[src/rtl/spec_rotator_pkg.sv]
// Shared definitions for the quarter-rate spectrum rotator: mode codes,
// FSM states and the saturating/wrapping negate helper.
`timescale 1ns/1ps
package spec_rot_pkg;

  localparam logic [1:0] MODE_BYP = 2'd0;
  localparam logic [1:0] MODE_P4  = 2'd1;
  localparam logic [1:0] MODE_INV = 2'd2;
  localparam logic [1:0] MODE_M4  = 2'd3;

  // Widest rail the negate helper supports; callers sign-extend in and truncate out.
  localparam int unsigned NEG_MAXW = 64;

  typedef enum logic [1:0] {
    IDLE,
    RUN,
    EXPECT
  } state_t;

  function automatic logic [NEG_MAXW-1:0] sat_neg(input logic [NEG_MAXW-1:0] x,
                                                  input int unsigned          w,
                                                  input bit                   sat);
    logic [NEG_MAXW-1:0] min_v;
    min_v = '1 << (w - 1);
    if (sat && (x == min_v)) return ~min_v;
    return -x;
  endfunction

endpackage

[src/rtl/spec_rotator_if.sv]
// Sample-stream bundle between the rotator and its neighbours.
`timescale 1ns/1ps
interface spec_rotator_if #(parameter int unsigned W = 20);

  logic                en;
  logic                in_sop;
  logic signed [W-1:0] in_i;
  logic signed [W-1:0] in_q;
  logic [1:0]          mode;
  logic signed [W-1:0] out_i;
  logic signed [W-1:0] out_q;
  logic                out_valid;
  logic                out_sop;
  logic                out_eop;
  logic                sop_err;

  modport master (
    output en, in_sop, in_i, in_q, mode,
    input  out_i, out_q, out_valid, out_sop, out_eop, sop_err
  );

  modport slave (
    input  en, in_sop, in_i, in_q, mode,
    output out_i, out_q, out_valid, out_sop, out_eop, sop_err
  );

endinterface

[src/rtl/spec_rotator_cplx_rot90.sv]
// Combinational multiply of a complex sample by j^k, k in 0..3.
`timescale 1ns/1ps
module cplx_rot90
  import spec_rot_pkg::*;
#(
  parameter int unsigned W   = 20,
  parameter bit          SAT = 1'b1
) (
  input  logic [1:0]          k_i,
  input  logic signed [W-1:0] i_i,
  input  logic signed [W-1:0] q_i,
  output logic signed [W-1:0] i_o,
  output logic signed [W-1:0] q_o
);

  always_comb begin
    i_o = i_i;
    q_o = q_i;
    case (k_i)
      2'd1: begin
        i_o = W'(sat_neg(NEG_MAXW'(q_i), W, SAT));
        q_o = i_i;
      end
      2'd2: begin
        i_o = W'(sat_neg(NEG_MAXW'(i_i), W, SAT));
        q_o = W'(sat_neg(NEG_MAXW'(q_i), W, SAT));
      end
      2'd3: begin
        i_o = q_i;
        q_o = W'(sat_neg(NEG_MAXW'(i_i), W, SAT));
      end
      default: ;
    endcase
  end

endmodule

[src/rtl/spec_rotator.sv]
// Symbol-aware rotator: applies j^(m*n) per sample, restarts phase on SOP,
// generates EOP after NFFT samples and flags framing errors.
`timescale 1ns/1ps
module spec_rotator
  import spec_rot_pkg::*;
#(
  parameter int unsigned W    = 20,
  parameter int unsigned NFFT = 1024,
  parameter bit          SAT  = 1'b1
) (
  input  logic           clk,
  input  logic           rst,
  spec_rotator_if.slave  bus
);

  localparam int unsigned NW = $clog2(NFFT);

  state_t              state_q;
  logic [NW-1:0]       n_q, n_d;
  logic [1:0]          mode_q, mode_d;
  logic [1:0]          k;
  logic                last;
  logic signed [W-1:0] rot_i, rot_q;
  logic signed [W-1:0] out_i_q, out_q_q;
  logic                out_valid_q, out_sop_q, out_eop_q, sop_err_q;

  // Phase is derived from the index/mode this sample will carry, so SOP samples
  // see n=0 with the freshly presented mode.
  always_comb begin
    mode_d = bus.in_sop ? bus.mode : mode_q;
    n_d    = bus.in_sop ? '0 : n_q + 1'b1;
    last   = (n_d == NW'(NFFT - 1));
    k      = 2'd0;
    case (mode_d)
      MODE_BYP: k = 2'd0;
      MODE_P4:  k = n_d[1:0];
      MODE_INV: k = {n_d[0], 1'b0};
      MODE_M4:  k = 2'd0 - n_d[1:0];
      default:  k = 2'd0;
    endcase
  end

  cplx_rot90 #(.W(W), .SAT(SAT)) u_rot (
    .k_i (k),
    .i_i (bus.in_i),
    .q_i (bus.in_q),
    .i_o (rot_i),
    .q_o (rot_q)
  );

  always_ff @(posedge clk or posedge rst) begin
    if (rst) begin
      state_q     <= IDLE;
      n_q         <= '0;
      mode_q      <= '0;
      out_i_q     <= '0;
      out_q_q     <= '0;
      out_valid_q <= 1'b0;
      out_sop_q   <= 1'b0;
      out_eop_q   <= 1'b0;
      sop_err_q   <= 1'b0;
    end else begin
      out_valid_q <= 1'b0;
      out_sop_q   <= 1'b0;
      out_eop_q   <= 1'b0;
      sop_err_q   <= 1'b0;
      if (bus.en) begin
        if (bus.in_sop) begin
          // SOP restarts a symbol from any state; inside RUN it is an early SOP.
          sop_err_q   <= (state_q == RUN);
          state_q     <= RUN;
          mode_q      <= mode_d;
          n_q         <= n_d;
          out_valid_q <= 1'b1;
          out_sop_q   <= 1'b1;
          out_i_q     <= rot_i;
          out_q_q     <= rot_q;
        end else begin
          case (state_q)
            RUN: begin
              n_q         <= n_d;
              out_valid_q <= 1'b1;
              out_i_q     <= rot_i;
              out_q_q     <= rot_q;
              if (last) begin
                out_eop_q <= 1'b1;
                state_q   <= EXPECT;
              end
            end
            EXPECT: begin
              sop_err_q <= 1'b1;
              state_q   <= IDLE;
            end
            default: ;
          endcase
        end
      end
    end
  end

  assign bus.out_i     = out_i_q;
  assign bus.out_q     = out_q_q;
  assign bus.out_valid = out_valid_q;
  assign bus.out_sop   = out_sop_q;
  assign bus.out_eop   = out_eop_q;
  assign bus.sop_err   = sop_err_q;

endmodule

[src/flat_wrapper.sv]
// flat-port wrapper written by rule: the top's interface ports become plain ports
module spec_rotator_flat import spec_rot_pkg::*;
#(
  parameter int unsigned W    = 20,
  parameter int unsigned NFFT = 1024,
  parameter bit          SAT  = 1'b1
)
  (clk, rst, bus_en, bus_in_sop, bus_in_i, bus_in_q, bus_mode, bus_out_i, bus_out_q, bus_out_valid, bus_out_sop, bus_out_eop, bus_sop_err);
  spec_rotator_if #(.W(W)) bus_i ();
  input  logic clk;
  input  logic rst;
  input wire logic [$bits(bus_i.en)-1:0] bus_en;
  input wire logic [$bits(bus_i.in_sop)-1:0] bus_in_sop;
  input wire logic [$bits(bus_i.in_i)-1:0] bus_in_i;
  input wire logic [$bits(bus_i.in_q)-1:0] bus_in_q;
  input wire logic [$bits(bus_i.mode)-1:0] bus_mode;
  output wire logic [$bits(bus_i.out_i)-1:0] bus_out_i;
  output wire logic [$bits(bus_i.out_q)-1:0] bus_out_q;
  output wire logic [$bits(bus_i.out_valid)-1:0] bus_out_valid;
  output wire logic [$bits(bus_i.out_sop)-1:0] bus_out_sop;
  output wire logic [$bits(bus_i.out_eop)-1:0] bus_out_eop;
  output wire logic [$bits(bus_i.sop_err)-1:0] bus_sop_err;
  assign bus_i.en = bus_en;
  assign bus_i.in_sop = bus_in_sop;
  assign bus_i.in_i = bus_in_i;
  assign bus_i.in_q = bus_in_q;
  assign bus_i.mode = bus_mode;
  assign bus_out_i = bus_i.out_i;
  assign bus_out_q = bus_i.out_q;
  assign bus_out_valid = bus_i.out_valid;
  assign bus_out_sop = bus_i.out_sop;
  assign bus_out_eop = bus_i.out_eop;
  assign bus_sop_err = bus_i.sop_err;
  spec_rotator #(.W(W), .NFFT(NFFT), .SAT(SAT)) u_core (.clk(clk), .rst(rst), .bus(bus_i));
endmodule
[config.mk]
export PLATFORM = ihp-sg13g2
export DESIGN_NAME = spec_rotator_flat
export DESIGN_NICKNAME = d
export VERILOG_FILES = /design/src/rtl/spec_rotator_pkg.sv /design/src/rtl/spec_rotator_if.sv /design/src/rtl/spec_rotator_cplx_rot90.sv /design/src/rtl/spec_rotator.sv /design/src/flat_wrapper.sv
export SDC_FILE = /design/constraint.sdc
export NUM_CORES = 1
export LEC_CHECK = 0
export ABC_AREA = 1
export BUFFER_PORTS_ARGS = -buffer_cell sg13g2_buf_1
export CAP_MARGIN = 10
export CORE_ASPECT_RATIO = 0.5
export CORE_MARGIN = 20
export CORE_UTILIZATION = 50
export CTS_CLUSTER_SIZE = 7
export DETAILED_ROUTE_END_ITERATION = 10
export GPL_ROUTABILITY_DRIVEN = 0
export PLACE_DENSITY = 0.84
export REMOVE_ABC_BUFFERS = 1
export SYNTH_ARGS = -nofsm -noshare
export SYNTH_HDL_FRONTEND = slang
export SYNTH_HIERARCHICAL = 1
export SYNTH_SLANG_ARGS = --single-unit
export TNS_END_PERCENT = 50
[constraint.sdc]
create_clock -name clk -period 4.8 [get_ports clk]
set_input_delay 1.2 -clock clk [delete_from_list [all_inputs] [get_ports clk]]
set_output_delay 1.2 -clock clk [all_outputs]
set_load 0.005 [all_outputs]
==> impl_summary.md, run 1 <==
Status
The flow ran to the end, but the final reports show violations. The final reports fail on fanout limit.

Setup path
The critical-path cell with the highest stage delay is sg13g2_nand4_1. Walking the worst path, the cells encountered are buf_1 > nor2_2 > nand4_1 > nor3_2 > nand4_1 > nor3_2 > nand4_1 > nor3_2 > nand4_1 > buf_1 > nand2_1 > nand2_1 > nand3_1 > mux2_1. The biggest cell delay along the critical path is 0.47 ns. The number of cell instances on the worst register-to-register path is 13. The worst setup path is captured at a flop.

Across all register-to-register paths, the minimum setup slack is 2.96 ns. The worst register-to-register path begins at u_core/n_q[1]. The startpoint class of the critical path is a primary input. The endpoint of the most critical register-to-register path is u_core/bus.out_i[0]. The critical path required time is 4.97 ns. Together, buffers and inverters on the worst path number 2. Of all nets on the critical path, the largest fanout is 8. By startpoint and endpoint, the worst setup path is classified as primary input to flop. The arrival time of data at the critical path endpoint is 4.09 ns. The most used cell along the critical path is sg13g2_nand4_1. Grouping stages by cell kind, the critical path spends the most delay in simple AND/OR/NAND/NOR gates.

Power and ir drop
The worst-case IR drop observed on VDD is 0.00533 V. In this run the power density over the cells is 215 mW/mm2. The analysis attributes to net switching a power of 0.000407 W. For this design the static power due to leakage is 401 nW. The share of total power dissipated in the clock network is 0.362. The share of total power dissipated in combinational logic is 0.180.

The sequential share of power is 0.458. Of the total power, the share spent switching nets is 0.214. Cell internal power was estimated by the tool at 0.00149 W.

Drt
The overall via count from detail_route is 4154. The number of DRC markers after the initial detailed-route iteration is 330. The routed design has 16.1 mm of wire. The remaining number of nets flagged by the antenna check after routing is 0. After detailed routing, the average wire length per cell comes to 24.4 um. For this run, design rule violations remaining after detail routing come to 0.

The first-pass iteration count of the detailed router is 5. In the routed layout, each cell is associated on average with a via count of 6.32.

Job
Max-cap violations in this run came to 0.

Place
The area after detailed placement is 0.00806 mm2. In this run the tool buffered the top-level ports with 89 buffer cells. Once detailed placement completed, the half-perimeter wirelength came to 12.8 mm.

Finish
In the final layout, the share of cells above drive strength 1 is 0.0639. After routing the design area is 0.00884 mm2. Relative to the synthesized area, the layout overhead comes to 18.7%. The most frequent standard cell in the layout excluding fill and tap cells is sg13g2_buf_1. At the end of the flow, the number of nets in the layout was 699.

The antenna diode instance count is 0. In the layout the commonest cells are sg13g2_buf_1, sg13g2_nand2_1, sg13g2_nand3_1.

Clock network
Clock-pin slew was measured on the worst setup and hold paths at 0.03 ns. In this run the deepest clock path goes through 2 buffers. In this run the number of H-tree levels came out at 4.

The count of cells resized by post-cts repair is 0. CTS saw 58 sinks. Clock latency on the worst-skew pair, taken at its later pin, is 0.29 ns.

The clock root buffer master is sg13g2_buf_8. In this run the post-CTS setup repair buffer count came out at 0. The number of hold buffers added after CTS is 0. TritonCTS built the clock tree.

The CTS buffer count is 17.

Yosys
The post-synthesis cell type count is 25. By area the synthesized netlist is led by sg13g2_dfrbpq_1, sg13g2_nand2_1, sg13g2_mux2_1. The sequential element share of the synthesized area is 0.382. The synthesized cell area is 0.00744 mm2.

Synthesis inferred 58 register bits. The yosys synthesis warning count is 5. The proportion of netlist area held by the largest area contributor is 0.382. Among all flip-flop cells after synthesis, the most frequent one is sg13g2_dfrbpq_1. sg13g2_dfrbpq_1 takes more of the synthesized area than any other cell. Averaged over all synthesized cells, the footprint is 14.0 um2. Counting every instance in the synthesized netlist gives 531.

Timing
The total count of hold-check failures in the final report is 0. In this run the tightest slew margin relative to its limit is 0.813. Adding up every negative setup slack in the final design gives 0 ns.

In the finished design, the share of the clock period the worst path needs comes to 0.816. At the pin with the least slew margin, the transition time is 0.469 ns. The final clock skew is 0.00505 ns. The total setup violations reported at the end of the flow is 0.

Setup repair after global routing left no endpoint under its margin. The number of max-fanout violations in the final report is 1. The clock period minus final worst setup slack is 3.92 ns. For this run, the top clock speed supported by timing is 255 MHz. The final max-slew violation count is 0.

Global route
The via count of the first global-routing pass is 4016. Entering global routing, the biggest net connects 17 pins. The number of antenna violations at the first check in global routing is 0. The all-layer global routing usage is 0.0815. The global-route wire length before repair is 25.6 mm. The final global-route overflow total is 0.

Hold path
The startpoint of the lowest-slack hold path is u_core/state_q[0]. The number of cells traversed by the worst hold path is 2. For hold timing, the worst endpoint is u_core/state_q[0].

The path type of the worst min-delay path is flop to flop.

Floorplan
90 I/O pins were placed. The initial utilization of the core area, before any placement, comes to 0.519. The design received a total of 0 well taps at floorplan. The core region is 0.0143 mm2.

The y dimension of the die is 126 um. The width of the die is 213 um. The total number of placement rows is 22.

The die outline area is 0.0268 mm2.
-- layout make-up --
cell class                      count  area (um2)
Inverter                           50         276
Sequential cell                    58        2840
Timing Repair Buffer              132         958
Multi-Input combinational cell    394        3980
Fill cell                         741        5490
Clock inverter                      6        32.7
Clock buffer                       17         749
-- kinds of logic after synthesis --
group / Yosys count / synth area share
simple gates: 260 / 0.296
xor+xnor: 22 / 0.0429
compound gates: 71 / 0.0963
mux: 41 / 0.0999
flops: 58 / 0.382
buf+inv: 79 / 0.0834
-- registers in the layout, summed over array words and instances (netlist names) --
| signal | cells |
|---|---|
| u_core/bus.sop_err | 1 |
| u_core/bus.out_valid | 1 |
| u_core/n_q | 10 |
| u_core/bus.out_sop | 1 |
| u_core/bus.out_q | 20 |
| u_core/mode_q | 2 |
| u_core/bus.out_eop | 1 |
| u_core/state_q | 2 |
| u_core/bus.out_i | 20 |
-- worst max-delay path by stage --
stage | endpoint | cells past startpoint | startpoint
final | u_core/bus.out_q[7] | 14 | bus_in_i[0]
after CTS | u_core/bus.out_i[9] | 14 | bus_in_i[0]
after floorplan | u_core/bus.out_i[10] | 12 | bus_in_i[1]
after global placement | u_core/bus.out_i[2] | 14 | bus_in_i[0]
after detailed placement | u_core/bus.out_q[4] | 14 | bus_in_i[0]
after global routing | u_core/bus.out_i[9] | 14 | bus_in_i[0]
-- power groups by stage --
stage,logic [W],clock network (W),registers (W)
after floorplan,0.000210,0,0.000867
after global placement,0.000334,0,0.000872
after detailed placement,0.000344,0,0.000875
after CTS,0.000346,0.000697,0.000871
after global routing,0.000383,0.000719,0.000879
final,0.000342,0.000687,0.000869
-- per-layer routing --
layer   vias up  GRT usage  wire length (um)
Metal3      220      0.120              6520
Metal5        -          0                 0
Metal1     2082          -                 -
Metal4        0   0.000340               984
Metal2     1852      0.219              8540
-- per-stage QoR --
step	instances	hold slack [ns]	util	setup slack [ns]	total power (W)
floorplan	502	0.269	-	1.17	0.00108
global placement	634	0.281	0.562	0.857	0.00121
detailed placement	634	0.285	0.562	0.605	0.00122
CTS	657	0.294	0.617	0.929	0.00191
global route	657	0.316	0.617	0.652	0.00198
finish	657	0.304	0.617	0.881	0.00190
-- synthesized netlist by cell type (4+ instances only) --
library cell / count
sg13g2_nor2b_1: 5
sg13g2_a21oi_1: 12
sg13g2_mux2_1: 41
sg13g2_nor3_2: 7
sg13g2_nand3_1: 59
sg13g2_a22oi_1: 41
sg13g2_buf_2: 10
sg13g2_buf_1: 11
sg13g2_nor2_1: 19
sg13g2_o21ai_1: 18
sg13g2_nand2_1: 126
sg13g2_nand4_1: 12
sg13g2_inv_1: 48
sg13g2_dfrbpq_1: 58
sg13g2_buf_4: 4
sg13g2_nand2_2: 14
sg13g2_xnor2_1: 22
sg13g2_nand2b_1: 10
-- worst reg2reg max path, stage delays in order (launching register included) --
cell and delay (ns):
sg13g2_dfrbpq_1 0.21, sg13g2_nand2_1 0.08, sg13g2_inv_1 0.05, sg13g2_nor3_1 0.12, sg13g2_nand3b_1 0.12, sg13g2_o21ai_1 0.10
sg13g2_nand2_1 0.08, sg13g2_inv_1 0.15, sg13g2_buf_1 0.21, sg13g2_buf_1 0.17, sg13g2_buf_1 0.19, sg13g2_a22oi_1 0.09
sg13g2_nand3_1 0.07, sg13g2_mux2_1 0.09
No activity file was read; power rests on OpenSTA's default activity.
==> run 2, diff against run 1 <==
--- a/config.mk
+++ b/config.mk
@@ -14,7 +14,7 @@
 export CTS_CLUSTER_SIZE = 7
 export DETAILED_ROUTE_END_ITERATION = 10
 export GPL_ROUTABILITY_DRIVEN = 0
-export PLACE_DENSITY = 0.84
+export PLACE_DENSITY = 0.87
 export REMOVE_ABC_BUFFERS = 1
 export SYNTH_ARGS = -nofsm -noshare
 export SYNTH_HDL_FRONTEND = slang
==> constraint.sdc (replaced) <==
create_clock -name clk -period 3.1 [get_ports clk]
set_input_delay 0.775 -clock clk [delete_from_list [all_inputs] [get_ports clk]]
set_output_delay 0.775 -clock clk [all_outputs]
set_load 0.005 [all_outputs]
==> run 2 against run 1 <==
The flow still finishes with violations (fanout limit). Clock-buffer cell count is the same. Hold slack got worse by 0.0079 ns. Sequential power rose by 54%. Clock skew is 0.00071 ns higher. Sequential share of layout area fell by 0.26 points. Largest power group unchanged. Utilization rose by 0.51 points. Via count grew 2.9%. First-iteration DRC count up 11%. Critical path depth is the same. Largest cell class unchanged. Die area unchanged.
==> impl_summary.md, run 2 (synthesis gave the netlist of run 1 again) <==
Timing
The worst path in the final design needs a cycle of 2.82 ns, including I/O delays and setup. The share of the clock period used by the worst path after layout is 0.910. The final clock skew came to 0.00576 ns (+0.000715 ns). The total setup violations reported at the end of the flow is 0 (unchanged). The total count of hold-check failures in the final report came to 0 (unchanged). The final setup TNS is 0 ns (unchanged). The number of max-fanout violations in the final report is 1 (unchanged). For this run, the top clock speed supported by timing is 354 MHz. The final max-slew violation count is 0 (unchanged).

Setup repair after global routing left no endpoint under its margin. The worst slew margin relative to its limit came to 0.846 (+0.0328). The pin slew with the least headroom to its limit was 0.387 ns (-0.0822 ns).

Clock network
The count of cells resized by post-cts repair is 0 (unchanged). The clock latency on the worst-skew pair is 0.29 ns (about the same). The clock transition at the registers of the reported paths came to 0.03 ns (about the same). The CTS buffer count came to 17 (unchanged). The post-CTS setup-driven buffer insertion count is 0 (unchanged).

The maximum number of buffers from clock root to sink is 2 (unchanged). The number of H-tree levels came to 4 (unchanged). The clock root buffer master is sg13g2_buf_8. The total clock sinks is 58 (unchanged). The number of hold buffers added after CTS is 0 (unchanged). TritonCTS built the clock tree.

Global route
The global-route wire length before repair is 26.0 mm (+1.5%). The final global-route overflow total is 0 (unchanged). The maximum number of pins on one net before global-route repair came to 17 (unchanged).

The number of antenna violations at the first check in global routing is 0 (unchanged). The all-layer global routing usage was 0.0835 (+0.00198). The via count of the first global-routing pass is 4056 (+1.0%).

Setup path
Walking the worst path, the cells encountered are buf_1 > nor2_2 > nand4_1 > nor3_2 > nand4_1 > nor3_2 > nand4_1 > nor3_2 > nand4_1 > buf_1 > nand2_1 > nand2_1 > nand3_1 > mux2_1. The timing startpoint of the critical path is bus_in_q[0]. The biggest cell delay along the critical path was 0.35 ns (-0.12 ns). Among the stages of the critical path, the cell type that occurs most often is sg13g2_nand4_1. The buffers plus inverters on the worst setup path is 2 (unchanged). The cell family contributing the most delay on the critical path is simple AND/OR/NAND/NOR gates. The critical path required time is 3.27 ns (-1.70 ns).

The critical-path maximum fanout is 7 (-1). STA classifies the critical path endpoint as a flop. The critical path in this run is classified as primary input to flop. STA classifies the critical path startpoint as a primary input. The critical-path cell with the highest stage delay is sg13g2_nand4_1.

The arrival time of data at the critical path endpoint is 2.99 ns (-1.10 ns). The worst register-to-register path begins at u_core/n_q[0].

Drt
The average detailed-routed wire length per instance is 24.6 um (+0.88%). The remaining number of nets flagged by the antenna check after routing is 0 (unchanged). The overall via count from detail_route was 4275 (+2.9%).

The first-pass iteration count of the detailed router came to 7 (+2). The wire length after detailed routing is 16.4 mm (+2.3%). The DRC violation count after routing was 0 (unchanged). The number of DRC markers after the initial detailed-route iteration is 367 (+11%). The detailed-route vias per instance came to 6.42 (+1.5%).

Floorplan
The die outline area is 0.0268 mm2 (unchanged). The initial cell density of the core is 0.519 (unchanged). The number of primary I/O pins is 90 (unchanged).

The width of the die is 213 um (unchanged). The number of tapcells is 0 (unchanged). The y dimension of the die is 126 um (unchanged). The total number of placement rows is 22 (unchanged). The area of the core is 0.0143 mm2 (unchanged).

Hold path
The path class of the tightest hold or removal check is flop to flop. The startpoint of the lowest-slack hold path is u_core/mode_q[1].

Finish
The area of the multi-input gates is 0.00398 mm2 (unchanged). Leaving out fill and tap cells, the most frequent cell in the layout is sg13g2_buf_1. In the layout the commonest cells are sg13g2_buf_1, sg13g2_nand2_1, sg13g2_nand3_1. Compared with the post-synthesis result, the final layout area differs by 19.7%. The area taken by flip-flops and latches is 0.00284 mm2 (unchanged).

The non-filler instance count after layout is 666 (+1.4%). The proportion of layout cells with a drive suffix above 1 is 0.0691 (+0.00514). The net count reported at finish is 708 (+1.3%).

The antenna diode instance count is 0 (unchanged). The number of fill cells in the layout is 720 (-2.8%).

Status
The run finished, with violations left. The final reports fail on fanout limit.

Place
The count of input and output buffers came to 89 (unchanged). The placed instance count is 643 (+1.4%). The HPWL after detailed placement is 13.1 mm (+2.1%).

Power and ir drop
The worst supply voltage drop on vdd was 0.00453 V (-15%). The total power density per cell area came to 331 mW/mm2 (+54%). The static leakage is 402 nW (+0.22%).

Job
The number of max-capacitance violations reported is 0 (unchanged).
-- run 2: per-layer routing --
layer   vias up  wire length, um  GRT usage
Metal1     2104                -          -
Metal2     1927             8600      0.228
Metal3      238             6420      0.116
Metal4        6             1320    0.00459
Metal5        -               66          0
-- run 2: layout make-up --
cell class,instances,area share
Multi-Input combinational cell,394,0.447
Sequential cell,58,0.319
Timing Repair Buffer,141,0.116
Clock buffer,17,0.0841
Inverter,50,0.0309
Clock inverter,6,0.00366
-- run 2: worst reg2reg max path, stage by stage (launching register included) --
cell             delay [ns]
sg13g2_dfrbpq_1        0.21
sg13g2_nand2_1         0.06
sg13g2_inv_1           0.05
sg13g2_nor3_1          0.14
sg13g2_nand3b_1        0.12
sg13g2_o21ai_1         0.10
sg13g2_nor2b_1         0.32
sg13g2_buf_1           0.22
sg13g2_buf_1           0.20
sg13g2_nand2_1         0.09
sg13g2_nand3_1         0.05
sg13g2_mux2_1          0.10
-- run 2: power by group --
group          total [W]  switching, W  internal (W)
combinational   0.000541      0.000280      0.000261
clock            0.00106      0.000288      0.000776
sequential       0.00134     0.0000706       0.00127
-- run 2: path summary, 6_finish.rpt --
kind                                   endpoint  slack [ns]  depth (start not counted)
max                         u_core/bus.out_i[8]        0.28                         14
min in group asynchronous   u_core/bus.out_i[9]        0.79                          2
max in group asynchronous  u_core/bus.out_q[12]        1.54                          5
max reg2reg                 u_core/bus.out_q[0]        1.33                         11
min                            u_core/mode_q[1]        0.30                          2
min reg2reg                    u_core/mode_q[1]        0.30                          2
-- run 2: stage by stage --
step                      hold slack, ns   util  instance area [um2]  setup slack (ns)  power, W
after detailed placement           0.288  0.567                 8130             0.102   0.00190
final                              0.296  0.622                 8910             0.278   0.00295
after floorplan                    0.269      -                 7100            -0.108   0.00167
after CTS                          0.296  0.622                 8910             0.355   0.00298
after global routing               0.312  0.622                 8910             0.111   0.00308
after global placement             0.280  0.567                 8130             0.194   0.00187
==> run 3, diff against run 2 <==
--- a/config.mk
+++ b/config.mk
@@ -14,6 +14,7 @@
 export CTS_CLUSTER_SIZE = 7
 export DETAILED_ROUTE_END_ITERATION = 10
 export GPL_ROUTABILITY_DRIVEN = 0
+export MAX_ROUTING_LAYER = Metal4
 export PLACE_DENSITY = 0.87
 export REMOVE_ABC_BUFFERS = 1
 export SYNTH_ARGS = -nofsm -noshare
==> run 3 against run 2 <==
The run still ends with fanout limit unresolved. Clock power barely moved. Die area unchanged. Non-clock buffer count is the same. Final cell count is the same. Worst setup slack worse by 0.0034 ns. Sequential cell count stayed put. Clock skew shrank 0.0011 ns. Register-to-register slack barely moved. Hold slack better by 0.0019 ns. Total power barely moved. Fmax down 0.12%. Critical path type unchanged. Critical endpoint unchanged. Largest power group unchanged.
==> impl_summary.md, run 3 (synthesis gave the netlist of run 1 again) <==
Hold path
The min-delay analysis places its worst path in the category flop to flop.

Clock network
The count of cells resized by post-cts repair is 0 (unchanged). The clock transition at the registers of the reported paths came to 0.03 ns (about the same). The number of H-tree levels came to 4 (unchanged). The CTS buffer count came to 17 (unchanged).

The clock root buffer master is sg13g2_buf_8. The number of hold buffers added after CTS came to 0 (unchanged). The post-CTS setup-driven buffer insertion count was 0 (unchanged). The maximum number of buffers from clock root to sink is 2 (unchanged).

TritonCTS built the clock tree. The total clock sinks is 58 (unchanged). The clock latency on the worst-skew pair is 0.29 ns (about the same).

Global route
The maximum number of pins on one net before global-route repair is 17 (unchanged). The Metal3 global-route usage was 0.118 (+0.00154). The Metal2 routing resource usage after global routing was 0.227 (-0.00170). The number of antenna violations at the first check in global routing is 0 (unchanged).

The global-route wire length before repair came to 26.1 mm (+0.22%). The via count of the first global-routing pass is 4098 (+1.0%). The Metal4 usage in global routing is 0.00477 (+0.000170). The final global-route overflow total is 0 (unchanged). The global routing stage identified its most utilized layer as Metal2. The all-layer global routing usage is 0.117 (+0.0331).

Setup path
The critical-path maximum fanout is 7 (unchanged). The critical path required time is 3.27 ns (about the same). STA classifies the critical path startpoint as a primary input. The startpoint identified for the worst register-to-register timing path is u_core/n_q[1]. The worst setup path is captured at a flop. The worst reg-to-reg setup slack is 1.33 ns (about the same). The number of cell instances on the worst register-to-register path came to 11 (unchanged). The endpoint of the most critical register-to-register path is u_core/bus.out_q[3]. The critical path starts at bus_in_q[0]. The arrival time of data at the critical path endpoint is 3.00 ns (about the same).

The critical path ends at u_core/bus.out_i[8]. The class of the most critical setup path is primary input to flop.

Floorplan
The width of the die is 213 um (unchanged). The total number of placement rows came to 22 (unchanged). The number of tapcells is 0 (unchanged). The number of primary I/O pins came to 90 (unchanged). The initial cell density of the core is 0.519 (unchanged). The die outline area is 0.0268 mm2 (unchanged). The y dimension of the die is 126 um (unchanged).

The area of the core is 0.0143 mm2 (unchanged).

Power and ir drop
The static leakage came to 402 nW (unchanged). The combinational share of power came to 0.183 (about the same). The total power density per cell area is 331 mW/mm2 (about the same). The sequential share of power was 0.456 (about the same). The worst supply voltage drop on vdd is 0.00456 V (+0.54%).

The internal cell power is 0.00231 W (about the same). The clock share of power is 0.361 (about the same). The net switching fraction of the power is 0.217 (+0.000752). The power spent charging and discharging nets came to 0.000641 W (+0.45%).

Finish
The antenna diode instance count is 0 (unchanged). The summed area of non-filler cells in the final layout is 0.00891 mm2 (unchanged). The number of fill cells in the layout came to 720 (unchanged). The area added between synthesis and finish is 19.7% (unchanged). The net count reported at finish is 708 (unchanged).

The most frequent standard cell in the layout excluding fill and tap cells is sg13g2_buf_1. The area of the multi-input gates came to 0.00398 mm2 (unchanged). Leaving out fill and tap cells, the most frequent cells in the layout are sg13g2_buf_1, sg13g2_nand2_1, sg13g2_nand3_1. The area taken by flip-flops and latches is 0.00284 mm2 (unchanged). The proportion of layout cells with a drive suffix above 1 was 0.0691 (unchanged).

Timing
The share of the clock period used by the worst path after layout is 0.911 (+0.00109). Setup repair after global routing left no endpoint under its margin. The total setup violations reported at the end of the flow is 0 (unchanged). The clock period minus final worst setup slack came to 2.83 ns (+0.00337 ns). The pin slew with the least headroom to its limit is 0.403 ns (+0.0158 ns). The total count of hold-check failures in the final report is 0 (unchanged). The final clock skew came to 0.00470 ns (-0.00106 ns).

The number of max-fanout violations in the final report is 1 (unchanged). The final max-slew violation count came to 0 (unchanged). The highest achievable clock rate is 354 MHz (-0.12%). The worst slew margin relative to its limit came to 0.839 (-0.00631). The worst-case hold slack is 0.298 ns (+0.00195 ns).

Drt
The number of DRC markers after the initial detailed-route iteration is 336 (-8.4%). The DRC violation count after routing is 0 (unchanged). The overall via count from detail_route is 4260 (-0.35%).

The first-pass iteration count of the detailed router came to 5 (-2). The wire length after detailed routing is 16.5 mm (+0.36%). The Metal3 layer wire length in the routed design is 6.47 mm (+0.69%). The average detailed-routed wire length per instance was 24.7 um (+0.36%). The total Metal4 wirelength after detailed routing came to 1.26 mm (-4.5%). The total routed wire length on the Metal2 layer is 8.74 mm (+1.6%). The remaining number of nets flagged by the antenna check after routing was 0 (unchanged). The detailed-route vias per instance is 6.40 (-0.35%).

Status
The final reports fail on fanout limit. The flow ran to the end, but the final reports show violations.

Place
The count of input and output buffers is 89 (unchanged). The HPWL after detailed placement is 13.1 mm (unchanged). The area after detailed placement is 0.00813 mm2 (unchanged).

Job
The number of max-capacitance violations reported is 0 (unchanged).
## run 3: worst min-delay path by stage
stage                                 from                to  slack [ns]  depth (start not counted)
after global placement    u_core/mode_q[1]  u_core/mode_q[1]        0.28                          2
final                     u_core/mode_q[1]  u_core/mode_q[1]        0.30                          2
after CTS                 u_core/mode_q[1]  u_core/mode_q[1]        0.30                          2
after global routing      u_core/mode_q[1]  u_core/mode_q[1]        0.31                          2
after detailed placement  u_core/mode_q[1]  u_core/mode_q[1]        0.29                          2
after floorplan           u_core/mode_q[1]  u_core/mode_q[1]        0.27                          2
## run 3: metal layers
layer   vias to the layer above  part of all wire
Metal3                      247              0.39
Metal2                     1909              0.53
Metal5                        -                 0
Metal1                     2104                 -
Metal4                        0             0.077
## run 3: area by class of cell
class | instances | area share
multi-input cells | 394 | 0.447
flip-flops and latches | 58 | 0.319
repair buffers | 141 | 0.116
clock buffers | 17 | 0.0841
inverters | 50 | 0.0309
clock inverters | 6 | 0.00366
## run 3: power groups by stage
stage               sequential (W)  combinational (W)  clock (W)
global route               0.00136           0.000601    0.00112
global placement           0.00135           0.000527          0
detailed placement         0.00135           0.000545          0
CTS                        0.00135           0.000548    0.00108
floorplan                  0.00134           0.000326          0
finish                     0.00135           0.000541    0.00107
## run 3: stage by stage
stage               power (W)  worst slack (ns)   util  std cells  TNS, ns
floorplan             0.00167            -0.108      -        502    -2.66
global placement      0.00187             0.194  0.567        643        0
detailed placement    0.00190             0.102  0.567        643        0
CTS                   0.00298             0.355  0.622        666        0
global route          0.00308             0.118  0.622        666        0
finish                0.00295             0.274  0.622        666        0
## run 3: critical path, cell delays in order
cell and delay (ns):
sg13g2_buf_1 0.10, sg13g2_nor2_2 0.11, sg13g2_nand4_1 0.18, sg13g2_nor3_2 0.15, sg13g2_nand4_1 0.17, sg13g2_nor3_2 0.17, sg13g2_nand4_1 0.21, sg13g2_nor3_2 0.21
sg13g2_nand4_1 0.34, sg13g2_buf_1 0.24, sg13g2_nand2_1 0.10, sg13g2_nand2_1 0.08, sg13g2_nand3_1 0.06, sg13g2_mux2_1 0.11
